## src/rtl/cint_pkg.sv

```systemverilog
// Shared types and constants for the restart/CINT0 call sequencer.
// Holds the FSM state encoding, default bus widths and restart-vector geometry.
// Imported by the sequencer and its vector encoder.
package cint_pkg;

  // Default widths: PC/SP/address bus and the byte-wide memory data bus.
  localparam int CINT_ADDR_W   = 16;
  localparam int CINT_DATA_W   = 8;

  // Restart vectors are multiples of 8 in the low byte of page zero.
  localparam int CINT_VEC_STEP = 8;
  localparam int CINT_VEC_W    = 8;
  localparam int CINT_NUM_SEL  = 7;

  typedef enum logic [2:0] {
    ST_IDLE    = 3'd0,
    ST_PUSH_HI = 3'd1,
    ST_PUSH_LO = 3'd2,
    ST_LOAD    = 3'd3,
    ST_DONE    = 3'd4
  } cint_state_t;

endpackage

```

## src/rtl/cint_vector_encoder.sv

```systemverilog
// Purpose: turns the seven restart-vector selects into the vector low byte.
// Latency: purely combinational; several selects set -> highest index wins.
// Backpressure: none, it is a pure function of its input.
module cint_vector_encoder
  import cint_pkg::*;
(
  input  logic [CINT_NUM_SEL-1:0] sel,
  output logic [CINT_VEC_W-1:0]   vec
);

  // Ascending scan: a later (higher) select overrides any lower one.
  always_comb begin
    vec = '0;
    for (int k = 0; k < CINT_NUM_SEL; k++) begin
      if (sel[k]) begin
        vec = CINT_VEC_W'((k + 1) * CINT_VEC_STEP);
      end
    end
  end

endmodule

```

## src/rtl/cint_rst_sequencer.sv

```systemverilog
// Purpose: executes a decoded restart call: pushes PC (high byte first), then loads PC/SP.
// Latency: start -> pc_load in 3 cycles with immediate acks, +1 per ack wait cycle; done one cycle later.
// Backpressure: each push holds req/addr/data until mem_wr_ack; enable_cint while busy is dropped.
module cint_rst_sequencer
  import cint_pkg::*;
#(
  parameter int ADDR_W = CINT_ADDR_W,
  parameter int DATA_W = CINT_DATA_W
) (
  input  logic              clk,
  input  logic              rst,
  input  logic              enable_cint,
  input  logic              PA_Select_0x8_low,
  input  logic              PA_Select_0x10_low,
  input  logic              PA_Select_0x18_low,
  input  logic              PA_Select_0x20_low,
  input  logic              PA_Select_0x28_low,
  input  logic              PA_Select_0x30_low,
  input  logic              PA_Select_0x38_low,
  input  logic [ADDR_W-1:0] pc_in,
  input  logic [ADDR_W-1:0] sp_in,
  output logic              mem_wr_req,
  output logic [ADDR_W-1:0] mem_wr_addr,
  output logic [DATA_W-1:0] mem_wr_data,
  input  logic              mem_wr_ack,
  output logic              pc_load,
  output logic [ADDR_W-1:0] pc_out,
  output logic              sp_load,
  output logic [ADDR_W-1:0] sp_out,
  output logic              busy,
  output logic              done
);

  cint_state_t state, state_nxt;

  logic [CINT_NUM_SEL-1:0] sel;
  logic [CINT_VEC_W-1:0]   vec;
  logic                    start;

  // Only the low PC byte must survive past the start edge; the high byte is
  // written into mem_wr_data on the start edge itself.
  logic [DATA_W-1:0]       pc_lo_lat;

  logic [ADDR_W-1:0]       sp_in_m1;
  logic [ADDR_W-1:0]       sp_in_m2;

  logic                    mem_wr_req_nxt;
  logic [ADDR_W-1:0]       mem_wr_addr_nxt;
  logic [DATA_W-1:0]       mem_wr_data_nxt;
  logic                    pc_load_nxt;
  logic                    sp_load_nxt;
  logic [ADDR_W-1:0]       pc_out_nxt;
  logic [ADDR_W-1:0]       sp_out_nxt;
  logic                    busy_nxt;
  logic                    done_nxt;

  assign sel = {PA_Select_0x38_low, PA_Select_0x30_low, PA_Select_0x28_low,
                PA_Select_0x20_low, PA_Select_0x18_low, PA_Select_0x10_low,
                PA_Select_0x8_low};

  cint_vector_encoder u_vec_enc (
    .sel (sel),
    .vec (vec)
  );

  // Stack grows downward and wraps modulo 2^ADDR_W.
  assign sp_in_m1 = sp_in - ADDR_W'(1);
  assign sp_in_m2 = sp_in - ADDR_W'(2);
  assign start    = (state == ST_IDLE) && enable_cint;

  // State register plus registered outputs, so no input reaches an output combinationally.
  always_ff @(posedge clk) begin
    if (rst) begin
      state       <= ST_IDLE;
      mem_wr_req  <= 1'b0;
      mem_wr_addr <= '0;
      mem_wr_data <= '0;
      pc_load     <= 1'b0;
      sp_load     <= 1'b0;
      pc_out      <= '0;
      sp_out      <= '0;
      busy        <= 1'b0;
      done        <= 1'b0;
    end else begin
      state       <= state_nxt;
      mem_wr_req  <= mem_wr_req_nxt;
      mem_wr_addr <= mem_wr_addr_nxt;
      mem_wr_data <= mem_wr_data_nxt;
      pc_load     <= pc_load_nxt;
      sp_load     <= sp_load_nxt;
      pc_out      <= pc_out_nxt;
      sp_out      <= sp_out_nxt;
      busy        <= busy_nxt;
      done        <= done_nxt;
    end
  end

  // Capture the return address low byte at start; later PC changes are ignored.
  always_ff @(posedge clk) begin
    if (rst) begin
      pc_lo_lat <= '0;
    end else if (start) begin
      pc_lo_lat <= pc_in[DATA_W-1:0];
    end
  end

  // Next-state and next-output decode. pc_out/sp_out are loaded at start and
  // double as the latched vector and SP-2 for the rest of the call.
  always_comb begin
    state_nxt       = state;
    mem_wr_req_nxt  = 1'b0;
    mem_wr_addr_nxt = '0;
    mem_wr_data_nxt = '0;
    pc_load_nxt     = 1'b0;
    sp_load_nxt     = 1'b0;
    pc_out_nxt      = pc_out;
    sp_out_nxt      = sp_out;
    busy_nxt        = 1'b1;
    done_nxt        = 1'b0;

    case (state)
      ST_IDLE: begin
        busy_nxt = 1'b0;
        if (enable_cint) begin
          state_nxt       = ST_PUSH_HI;
          busy_nxt        = 1'b1;
          mem_wr_req_nxt  = 1'b1;
          mem_wr_addr_nxt = sp_in_m1;
          mem_wr_data_nxt = pc_in[ADDR_W-1:DATA_W];
          pc_out_nxt      = {{(ADDR_W-CINT_VEC_W){1'b0}}, vec};
          sp_out_nxt      = sp_in_m2;
        end
      end
      ST_PUSH_HI: begin
        mem_wr_req_nxt = 1'b1;
        if (mem_wr_ack) begin
          state_nxt       = ST_PUSH_LO;
          mem_wr_addr_nxt = sp_out;
          mem_wr_data_nxt = pc_lo_lat;
        end else begin
          mem_wr_addr_nxt = mem_wr_addr;
          mem_wr_data_nxt = mem_wr_data;
        end
      end
      ST_PUSH_LO: begin
        if (mem_wr_ack) begin
          state_nxt   = ST_LOAD;
          pc_load_nxt = 1'b1;
          sp_load_nxt = 1'b1;
        end else begin
          mem_wr_req_nxt  = 1'b1;
          mem_wr_addr_nxt = mem_wr_addr;
          mem_wr_data_nxt = mem_wr_data;
        end
      end
      ST_LOAD: begin
        state_nxt = ST_DONE;
        done_nxt  = 1'b1;
      end
      ST_DONE: begin
        state_nxt = ST_IDLE;
        busy_nxt  = 1'b0;
      end
      default: begin
        state_nxt = ST_IDLE;
        busy_nxt  = 1'b0;
      end
    endcase
  end

endmodule
```

## config.mk

```make
export PLATFORM = asap7
export DESIGN_NAME = cint_rst_sequencer
export DESIGN_NICKNAME = d
export VERILOG_FILES = /design/src/rtl/cint_pkg.sv /design/src/rtl/cint_vector_encoder.sv /design/src/rtl/cint_rst_sequencer.sv
export SDC_FILE = /design/constraint.sdc
export NUM_CORES = 1
export LEC_CHECK = 0
export CAP_MARGIN = 20
export CORE_ASPECT_RATIO = 1.4
export CORE_UTILIZATION = 38
export CORNER = BC
export CTS_BUF_LIST = BUFx4_ASAP7_75t_R
export CTS_CLUSTER_SIZE = 16
export DETAILED_ROUTE_END_ITERATION = 10
export DONT_BUFFER_PORTS = 1
export PLACE_DENSITY = 0.53
export SLEW_MARGIN = 20
export SYNTH_ARGS = -nofsm -noshare
export SYNTH_HDL_FRONTEND = slang
export SYNTH_SLANG_ARGS = --single-unit
```

## constraint.sdc

```tcl
# times in ps, capacitances in fF
create_clock -name clk -period 364 [get_ports clk]
set_input_delay 109.2 -clock clk [delete_from_list [all_inputs] [get_ports clk]]
set_output_delay 109.2 -clock clk [all_outputs]
set_load 5 [all_outputs]
```

# ---- Yosys cells after proc, flatten, opt, wreduce, memory -nomap -nowiden
# Cells that the tools add are included.
# Widths: inputs -> output; s select.
dict set report word_totals {
  ff_bits 63
  inputBits 43
  output_inout_bits 61
  wordCells 51
}
dict set report classes {
  addsub 2
  eq_ne 6
  n_mux 25
  n_bitwise 1
  n_reduce_logical 7
}
# cell count
set op_table {}
lappend op_table {{$mux 16} 3}
lappend op_table {{$pmux 16 s3} 1}
lappend op_table {{$mux 6} 4}
lappend op_table {{$mux 8} 3}
lappend op_table {{$pmux 8 s3} 1}
lappend op_table {{$sub 16x1->16 const B} 1}
lappend op_table {{$sub 16x2->16 const B} 1}
lappend op_table {{$pmux 3 s4} 1}
lappend op_table {{$mux 5} 2}
lappend op_table {{$mux 3} 3}
lappend op_table {{$eq 3x2->1 const B} 2}
lappend op_table {{$ne 2x2->1 const B} 3}
lappend op_table {{$mux 1} 4}
lappend op_table {{$mux 4} 1}
lappend op_table {{$reduce_and 2->1} 2}
lappend op_table {{$eq 3x1->1 const B} 1}
lappend op_table {{$logic_not 3->1} 1}
lappend op_table {{$pmux 1 s3} 1}
lappend op_table {{$reduce_and 3->1} 1}
lappend op_table {{$reduce_or 3->1} 1}
lappend op_table {{$pmux 1 s2} 1}
lappend op_table {{$reduce_or 2->1} 1}
lappend op_table {{$logic_and 1x1->1} 1}
lappend op_table {{$not 1->1} 1}

# ---- Logic depth before layout (Yosys ltp)
# Gate-level depths: netlist (run 1).
dict set report logic_depth {
  depth_word 7
  ltp_mapped 7
  ltp_nobuf 5
}

# ---- Cells and area by module
# Synthesis (run 1) repeated with hierarchy kept, for this count alone.
dict set report hier_totals {
  cells_unflattened 386
  area_unflattened_um2 49.382
}
# module instances cells_per_inst area_each_um2 seq_area_each_um2
set by_module_without_submodules {}
lappend by_module_without_submodules {cint_rst_sequencer 1 371 48.158 18.371}
lappend by_module_without_submodules {cint_vector_encoder 1 15 1.225 0.000}

# ---- Worst setup path before layout (run 1)
# OpenSTA, ideal clock, no wires.
dict set report synth_path {
  path_type {in2reg}
  startpoint {input port sp_in[3]}
  endpoint {register mem_wr_addr[13]}
  setup_time_ps 15.4
  arrival_time_ps 256.2
  required_ps 348.6
  setup_slack_ps 92.4
  path_stages 7
  n_path_buf 2
  path_cell_list {BUFx3 > OR5x1 > BUFx6f > OR4x1 > XOR2x2 > OR3x1 > NAND2x1}
}
dict set report synth_between {
  elab_chain_len 3
}
# element line_no
set synth_rtl {}
lappend synth_rtl {{start: declaration} cint_rst_sequencer.sv:21} ;# input logic [ADDR_W-1:0] sp_in,
lappend synth_rtl {{$sub 16x1->16} cint_rst_sequencer.sv:67} ;# assign sp_in_m1 = sp_in - ADDR_W'(1);
lappend synth_rtl {{$mux 16} cint_rst_sequencer.sv:124} ;# if (enable_cint) begin
lappend synth_rtl {{$pmux 16 s3} cint_rst_sequencer.sv:121} ;# case (state)
lappend synth_rtl {{end signal: assignment} cint_rst_sequencer.sv:87} ;# mem_wr_addr <= mem_wr_addr_nxt;
lappend synth_rtl {{end: declaration} cint_rst_sequencer.sv:23} ;# output logic [ADDR_W-1:0] mem_wr_addr,
# Every way passes these cells.
# A chain may end at the register's enable or synchronous reset.

# ---- Worst setup path after layout (run 1)
dict set report layout_path {
  startpoint {register state[0]}
  endpoint {register mem_wr_addr[3]}
}
dict set report layout_between {
  elab_chain_len 3
  word_cells_on_any_way 7
  cone_classes {eq/ne (4); mux (1); reduce/logical (2)}
}
# element line_no
set layout_rtl {}
lappend layout_rtl {{start: declaration} cint_rst_sequencer.sv:34} ;# cint_state_t state, state_nxt;
lappend layout_rtl {{start signal: assignment} cint_rst_sequencer.sv:85} ;# state <= state_nxt;
lappend layout_rtl {{$eq 3x1->1 / $eq 3x2->1 (equally long branches)} cint_rst_sequencer.sv:121}
lappend layout_rtl {{$ne 2x2->1 (no source line)} n/a}
lappend layout_rtl {{$reduce_and 2->1 (no source line)} n/a}
# Parallel ways exist; a longest one is shown, timed or not.

==> impl_results.md, run 1 <==
- Synth-to-Final Area Change: 3.06%
- Top FF cell, synth: DFFHQNx1
- CTS clk-pin slew, worst paths: 15 ps
- Die Height: ~15 um
- Crit Path Class: reg -> reg
- Syn avg cell area: between 0.1 and 0.15 sq um
- Initial drt markers: approximately 80
- CTS tree: built
- M4 Routed Length: between 100 and 150 um
- R2R depth: 4
- WP data arrival: around 270 ps
- Total power: between 0.0005 and 0.0006 W
- Synth warnings: 1
- Register Area: 16.9 sq um
- Pins over their slew limit: 0
- Die width: 11.4 um
- Max frequency: around 4200 MHz
- Vias in the first global route: between 2000 and 3000
- Postcts setup bufs: 0
- CTS root buf: BUFx4
- Status: completed
- H-tree levels: 3
- Wire length on M3: 489 um
- Area of the core: approximately 120 sq um
- Row cnt: between 40 and 50
- Setup_tns: 0 ps
- Total Die Area: 172 sq um
- CP Capture Type: flop
- Post-CTS sizing: 0
- Grt total ovfl: 0
- Startpoint Class: flop
- Power density over cell area: 12300 nW/um^2
- RSZ-0062 raised after global routing: false
- Routed Antenna Nets: 0
- Gr usage total: 7.28%
- Drt pass-1 iters: 3
- Layout fillers: approximately 620
- Mapped cell area: roughly 47 sq um
- Worst slew pin tran: roughly 130 ps
- CTS Buffer Depth: 2
- Antenna diodes: 0
- MaxCap Viol Count: 0
- DPL Wire Length: 732 um
- Hold Buf Count CTS: 0
- P_leak: approximately 25 nW
- First-pass GRT wire length: 1520 um
- Pin count of the biggest net entering global routing: 32
- PortBufs: 0
- Nets@finish: roughly 400
- CTS Buf Count: 9
- WL final: 1020 um
- Starting Density: between 30% and 40%
- Leading area contributor after synthesis: DFFHQNx1
- Wire length on M2: between 300 and 400 um
- Period utilization: 66.2%
- Crit path time final: around 240 ps
- Critical Path RT: slightly below 400 ps
- Synth area leaders: DFFHQNx1 (36%), OA211x2 (8.0%), AOI211x1 (6.8%)
- Dpl cells: between 400 and 500
- Worst hold slack: 39.8 ps
- Hold Crit Class: reg -> reg
- Final hold viol count: 0
- DR WL/cell: roughly 2.2 um
- Max Fanout on Critical Path: 25
- DR vias: between 3000 and 4000
- Drt drc: 0
- Setup Skew: between 2 and 3 ps
- Area occupied by multi-input gates: between 20 and 25 sq um
- Slew headroom: between 50% and 60%
- Flops & latches, synth: 58
- Synth cell count leaders: DFFHQNx1 (58), INVx1 (58), BUFx2 (36)
- Cell Count, Final, Fillers Out: roughly 450
- Hold depth: 1
- Io pins: between 100 and 150
- GPL Wtd Cong: 0.537
- Final setup viols: 0
- Async S/R FF share, synth: 0%
- Vias per cell: 6.91
- Library cells used by synthesis: 26
- Register area share after synthesis: 36.3%
- Skew-Pair Late Insertion Delay: around 45 ps
- Share of layout cells above drive strength 1: between 20% and 30%
- Synth top area share: a little over a third
- Gate Count Post-Synth: 372
- Clock sink total: 58
- Maximum VDD drop: 2.48 mV
## through the flow
step           util [%]  cell area [sq um]  setup slack, ps
2_1_floorplan         -               47.2             92.4
3_3_place_gp       38.8               46.8             86.3
3_5_place_dp       38.8               46.8             86.1
4_1_cts            39.9               48.1              122
5_1_grt            39.9               48.1              114
6_report           39.9               48.1              123
## sequential cells by signal, indices dropped and copies added, names as in the netlist
| register | count |
|---|---|
| busy | 1 |
| sp_out | 16 |
| mem_wr_req | 1 |
| pc_out | 3 |
| pc_lo_lat | 8 |
| sp_load | 1 |
| mem_wr_data | 8 |
| state | 3 |
| done | 1 |
| mem_wr_addr | 16 |
## cell type report
class,instances,share of cell area (%)
Tie cell,13,1.18
Multi-Input combinational cell,208,48.8
Timing Repair Buffer,5,1.03
Sequential cell,58,35.2
Clock buffer,10,2.12
Tap cell,96,5.82
Clock inverter,5,0.607
Inverter,58,5.28
## worst max-delay path, cell delays in order (launching register included)
cell and delay (ps):
DFFHQNx1 56, XNOR2x2 31, OR3x1 67, OA211x2 58, AOI211x1 11
## cells in the final DEF (no fill, tap or decap), types with 5 or more instances in the layout
master / instances
OAI21x1: 14
XOR2x2: 8
DFFHQNx1: 58
INVx2: 5
INVx1: 58
AOI21x1: 6
AO221x1: 5
AND3x1: 8
AND2x2: 5
BUFx4: 10
OA21x2: 12
OR4x1: 8
OR3x1: 15
AOI211x1: 18
OA211x2: 32
TIELOx1: 13
AO21x1: 24
NAND2x1: 30
## metal layers
layer / vias up / global-route usage, % / part of all wire [%]
M7: - / 0 / 0
M6: 0 / 0 / 0
M5: 0 / 3.34 / 6.5
M4: 67 / 3.47 / 11
M3: 182 / 14.7 / 48
M2: 1674 / 14.0 / 35
M1: 1205 / - / -
## power by group
part	total, W	switching (W)	internal [W]
combinational	0.000146	0.0000904	0.0000559
sequential	0.000287	0.0000154	0.000272
clock	0.000159	0.0000890	0.0000696
## worst paths after layout
kind	startpoint	end	slack (ps)
worst max-delay path	state[0]	mem_wr_addr[3]	123
worst min-delay path	mem_wr_addr[7]	mem_wr_addr[7]	40
worst max register to register	state[0]	mem_wr_addr[3]	123
worst min register to register	mem_wr_addr[7]	mem_wr_addr[7]	40
## kinds of logic after synthesis
group           count (synthesis)  synth area share [%]
compound gates                116                  30.5
buf+inv                       105                  13.4
simple gates                   80                  15.6
flops                          58                  36.3
xor+xnor                       12                  4.13
other cells                     1                0.0938
(Power assumes the default switching activity.)
==> run 2, diff against run 1 <==
Settings changed: ABC_AREA from default to 1.
Clock period 364 ps to 236 ps, I/O delays scaled along.
==> impl_results.md, run 2 <==
- Power density over cell area: approximately 22000 nW/um^2
- Cell with the most instances after synthesis: INVx1
- CTS tree: built
- Final setup viols: 0
- H-tree levels: 3
- First-pass GRT wire length: 1690 um
- Vias in the first global route: 3310
- RSZ-0062 raised after global routing: false
- Die width: between 10 and 15 um
- CTS Buf Count: 9
- Post-CTS sizing: 0
- Crit-path max cell delay: approximately 50 ps
- Final core utilization: 40.9%
- PortBufs: 0
- Register area share after synthesis: 34.6%
- Reg2reg start: state[2]
- WP data arrival: between 200 and 250 ps
- Top Registers: mem_wr_addr: 16 flops, sp_out: 16 flops
- Placement Setup Slack: slightly above 30 ps
- Area occupied by multi-input gates: about 25 sq um
- Setup_tns: 0 ps
- HP Start: mem_wr_ack
- Most frequent CP cell: NAND2x2
- Synth top area share: 34.6%
- Synth-to-Final Area Change: 5.72%
- CP Capture Type: flop
- Synth area leaders: DFFHQNx1 (35%), OA21x2 (11%), AO21x1 (8.8%)
- P_leak: 28.5 nW
- Setup Skew: 2.92 ps
- Library cells used by synthesis: 28
- Layout fillers: about 740
- Row cnt: roughly 50
- Synth cell count leaders: INVx1 (81), DFFHQNx1 (58), OA21x2 (53)
- Drt drc: 0
- Synth warnings: 1
- Worst slew pin tran: between 90 and 100 ps
- Adder-cell share of the synthesized area: 0%
- Initial drt markers: 42
- Status: completed
- DR vias: 3329
- DPL Wire Length: between 700 and 800 um
- Mapped cell area: approximately 50 sq um
- DR WL/cell: ~2.1 um
- Total Die Area: between 150 and 200 sq um
- Crit Path Class: reg -> reg
- Flops & latches, synth: 58
- CTS root buf: BUFx4
- Highest-delay cell along the critical path: DFFHQNx1
- Pin count of the biggest net entering global routing: 43
- Startpoint Class: flop
- Clock share of power: a little under a quarter
- Antenna diodes: 0
- Max frequency: 5130 MHz
- Leading area contributor after synthesis: DFFHQNx1
- Crit path time final: 195 ps
- Period utilization: 82.6%
- Pint: between 0.0007 and 0.0008 W
- Routed Antenna Nets: 0
- Largest family of logic cells by synthesized area: compound AO/OA/AOI/OAI gates
- Maximum VDD drop: around 4.7 mV
- MaxCap Viol Count: 0
- Reg power frac: 42.7%
- Post-synthesis compound-gate area fraction: roughly 32%
- Hold Crit Class: in -> reg
- Gr usage total: under 10%
- P_sw: ~0.00041 W
- Simple-Gate Fraction of Synth Area: between 10% and 20%
- Die Height: around 15 um
- Most frequent cells in the layout: INVx1 (81), DFFHQNx1 (58), OA21x2 (53), AO21x1 (49), AOI21x1 (35)
- Sw frac: 36.7%
- Starting Density: 38.7%
- Clock sink total: 58
- Comb pwr share: about a third
- Area of the core: 126 sq um
- Xor/xnor share of the synthesized area: under 10%
- Critical path origin: state[2]
- Register Area: ~17 sq um
- WL final: approximately 1100 um
- Setup slack after layout: between 40 and 50 ps
- Nets@finish: roughly 460
- CTS clk-pin slew, worst paths: roughly 15 ps
- GPL Wtd Cong: 0.525
- Gate Count Post-Synth: approximately 420
- Drt pass-1 iters: 2
- Vias per cell: between 6 and 7
- Hold Buf Count CTS: 0
- Dpl cells: around 500
- Cell Count, Final, Fillers Out: just over 500
- Syn avg cell area: roughly 0.12 sq um
- Critical Path RT: between 200 and 300 ps
- Pins over their slew limit: 0
- Total power: about 0.0011 W
- Max Fanout on Critical Path: 22
- Slew headroom: 71.1%
- Postcts setup bufs: 0
- Grt total ovfl: 0
- Commonest non-fill, non-tap cell in the layout: INVx1
- Top FF cell, synth: DFFHQNx1
- Io pins: between 100 and 150
- Share of layout cells above drive strength 1: between 20% and 30%
- Skew-Pair Late Insertion Delay: between 40 and 50 ps
- Crit path cell chain: INVx2, OR3x2, NAND2x2, NAND2x2, BUFx3, OA21x2, AOI21x1
- CTS Buffer Depth: 2
- Async S/R FF share, synth: 0%
- Final hold viol count: 0
==> run 2: cell types whose count changed after synthesis, moves of 18 or more <==
cell and change:
OA21x2 +41, INVx1 +23, OA211x2 -31, AO21x1 +25, AOI211x1 -18, AOI21x1 +29
==> run 2: cell type report <==
type                            count  share of cell area [%]
Tap cell                           98                    5.52
Timing Repair Buffer                6                    1.01
Sequential cell                    58                    32.7
Multi-Input combinational cell    241                    49.3
Clock inverter                      4                   0.479
Tie cell                           13                    1.10
Inverter                           87                    7.58
Clock buffer                       12                    2.37
==> run 2: kinds of logic after synthesis <==
group,count (synthesis)
AOI/OAI and AO/OA,150
xor gates and xnor gates,10
buffers and inverters,119
DFF,58
other,1
and+or+nand+nor,81
==> run 2: metal layers <==
layer / track usage, % / vias to the layer above / share of wire (%) / wire length (um)
M4: 3.10 / 78 / 8.6 / 94
M3: 15.7 / 191 / 48 / 529
M2: 14.3 / 1755 / 35 / 383
M6: 0 / 0 / 0 / 0
M7: 0 / - / 0 / 0
M1: - / 1305 / - / -
M5: 4.10 / 0 / 7.9 / 87
==> run 2: metrics by stage <==
stage	hold slack [ps]	instance area (sq um)
floorplan	40.7	49.5
global placement	43.5	50.3
detailed placement	42.5	50.3
CTS	21.7	51.7
global route	21.0	51.7
finish	23.6	51.7
==> run 2: final timing paths <==
| check | endpoint | slack (ps) | cells past startpoint |
|---|---|---|---|
| setup / recovery | mem_wr_addr[8] | 41 | 7 |
| hold / removal | sp_load | 24 | 1 |
| setup reg to reg | mem_wr_addr[8] | 41 | 7 |
| hold reg to reg | pc_out[3] | 43 | 1 |
==> run 2: worst max-delay path, delay by kind of cell (launching register included) <==
family | cells | cell delay (ps)
simple gates | 3 | 54
flops | 1 | 49
buf+inv | 2 | 43
compound gates | 2 | 31
==> run 2: power by group through the flow <==
| stage | clock (W) | combinational (W) | sequential [W] |
|---|---|---|---|
| after global placement | 0 | 0.000380 | 0.000493 |
| after global routing | 0.000283 | 0.000396 | 0.000483 |
| after floorplan | 0 | 0.000365 | 0.000489 |
| after CTS | 0.000272 | 0.000383 | 0.000481 |
| after detailed placement | 0 | 0.000381 | 0.000493 |
| final | 0.000266 | 0.000378 | 0.000480 |
==> run 3, diff against run 2 <==
Settings changed: PLACE_DENSITY 0.53 to 0.55.
Clock period 236 ps to 173 ps, I/O delays scaled along.
==> impl_results.md, run 3 (synthesis gave the netlist of run 2 again) <==
- Status: completed
- Max Fanout on Critical Path: 25
- P_leak: 32.0 nW
- Wire length on M2: 396 um
- Reg power frac: 41.9%
- Fin area: between 50 and 60 sq um
- RSZ-0062 raised after global routing: true
- H-tree levels: 3
- Critical Path RT: between 200 and 250 ps
- Maximum VDD drop: 6.44 mV
- Comb pwr share: 35.7%
- Highest-delay cell along the critical path: DFFHQNx1
- Top delay family on crit path: simple AND/OR/NAND/NOR gates
- Final hold viol count: 0
- Hold Path Sink: sp_load
- Row cnt: 49
- Pint: ~0.00099 W
- CTS Buf Count: 9
- WL final: between 1000 and 1500 um
- Pins over their slew limit: 0
- MaxCap Viol Count: 0
- Final setup viols: 0
- Drt drc: 0
- DR WL/cell: around 2 um
- Share of layout cells above drive strength 1: a little under a third
- Commonest non-fill, non-tap cell in the layout: INVx1
- Crit path cell chain: INVx2, OR3x2, NAND2x2, NAND2x2, INVx5, OA21x2, AND2x2
- Setup Skew: between 3 and 4 ps
- CTS Buffer Depth: 2
- Vias in the first global route: 3377
- Max frequency: 5860 MHz
- WP data arrival: about 210 ps
- Sw frac: roughly 37%
- Slew headroom: around 80%
- Power density over cell area: ~29000 nW/um^2
- Routed Antenna Nets: 0
- CTS tree: built
- First-pass GRT wire length: between 1500 and 2000 um
- Most frequent cells in the layout: INVx1 (81), DFFHQNx1 (58), OA21x2 (53), AO21x1 (49), AOI21x1 (35)
- Crit Path Class: reg -> reg
- P_sw: a little under 0.0006 W
- Most frequent CP cell: NAND2x2
- Vias per cell: 6.25
- Nets@finish: slightly below 500
- CP Capture Type: flop
- Post-Place Cell Area: 52.5 sq um
- Clock share of power: 22.4%
- Crit path time final: 171 ps
- DR vias: around 3400
- Dpl cells: 525
- Setup_tns: 0 ps
- Antenna diodes: 0
- Placement Setup Slack: -7.55 ps
- Reg2reg start: state[1]
- R2R setup slack: ~2.3 ps
- Wire length on M3: between 500 and 600 um
- Period utilization: a little over nine tenths
- Area of the core: 126 sq um
- Reg-to-Reg End: state[0]
- Cell Count, Final, Fillers Out: around 550
- Uppermost layer routed: M5
- Pin count of the biggest net entering global routing: 35
- CTS clk-pin slew, worst paths: about 17 ps
- Worst slew pin tran: 65.2 ps
- Crit-path max cell delay: roughly 46 ps
- CTS root buf: BUFx4
- Total Die Area: between 150 and 200 sq um
- Io pins: between 100 and 150
- Worst hold slack: approximately 3.1 ps
- Top Registers: mem_wr_addr: 16 flops, sp_out: 16 flops
- Initial drt markers: 72
- PortBufs: 0
- Synth-to-Final Area Change: 11.8%
- DPL Wire Length: slightly above 800 um
- Startpoint Class: flop
- HP Start: mem_wr_ack
- Clock sink total: 58
- R2R depth: 7
- Drt pass-1 iters: 2
- Skew-Pair Late Insertion Delay: around 46 ps
- Gr usage total: around 7.6%
- Die width: between 10 and 15 um
- M4 Routed Length: just under 90 um
- WP buf/inv: 2
- Grt total ovfl: 0
- GPL Wtd Cong: roughly 0.52
- Starting Density: ~39%
- Setup slack after layout: ~2.3 ps
- Die Height: 15.4 um
- Hold Crit Class: in -> reg
- WP depth: 7
- Hold depth: 1
[run 3: cell count changes in the layout (fill, tap and decap cells not counted), sizes merged]
cell,delta
INV,+2
BUF,+26
[run 3: per-layer routing]
layer  vias to the layer above  global-route usage (%)
M2                        1799                    14.9
M5                           0                    3.67
M4                          72                    3.26
M1                        1361                       -
M6                           0                       0
M3                         189                    15.3
M7                           -                       0
[run 3: worst register-to-register path, delay by kind of cell, from the launching register on]
family,cells,stage delay [ps]
simple gates,4,67
buf+inv,2,29
flops,1,46
compound gates,1,24
[run 3: how the worst max path moves through the flow]
stage | from | endpoint | slack, ps
finish | state[1] | state[0] | 2
global placement | sp_in[5] | sp_out[9] | -7
floorplan | state[2] | mem_wr_addr[7] | -2
global route | state[0] | mem_wr_addr[14] | -2
CTS | state[1] | state[0] | 1
detailed placement | sp_in[5] | sp_out[9] | -8
[run 3: layout make-up]
cell class / count / area (sq um)
Clock buffer: 10 / 1.02
Clock inverter: 6 / 0.394
Fill cell: 719 / 71.7
Inverter: 87 / 3.94
Multi-Input combinational cell: 241 / 25.6
Sequential cell: 58 / 16.9
Tap cell: 98 / 2.86
Tie cell: 13 / 0.569
Timing Repair Buffer: 34 / 3.41
[run 3: timing repair]
action                     4_1_cts  5_1_grt
setup buffers                    0        6
hold buffers                     0        0
setup endpoints to repair        0       27
resized for setup                0        4
[run 3: power by group through the flow]
stage	registers [W]	logic, W	clock network [W]
after global placement	0.000674	0.000546	0
after global routing	0.000660	0.000586	0.000375
after floorplan	0.000668	0.000499	0
after CTS	0.000657	0.000550	0.000357
after detailed placement	0.000674	0.000548	0
final	0.000656	0.000559	0.000350
[run 3: per-stage QoR]
stage	power (W)	utilization, %
after floorplan	0.00117	-
after global placement	0.00122	41.6
after detailed placement	0.00122	41.6
after CTS	0.00156	42.7
after global routing	0.00162	43.3
final	0.00157	43.3
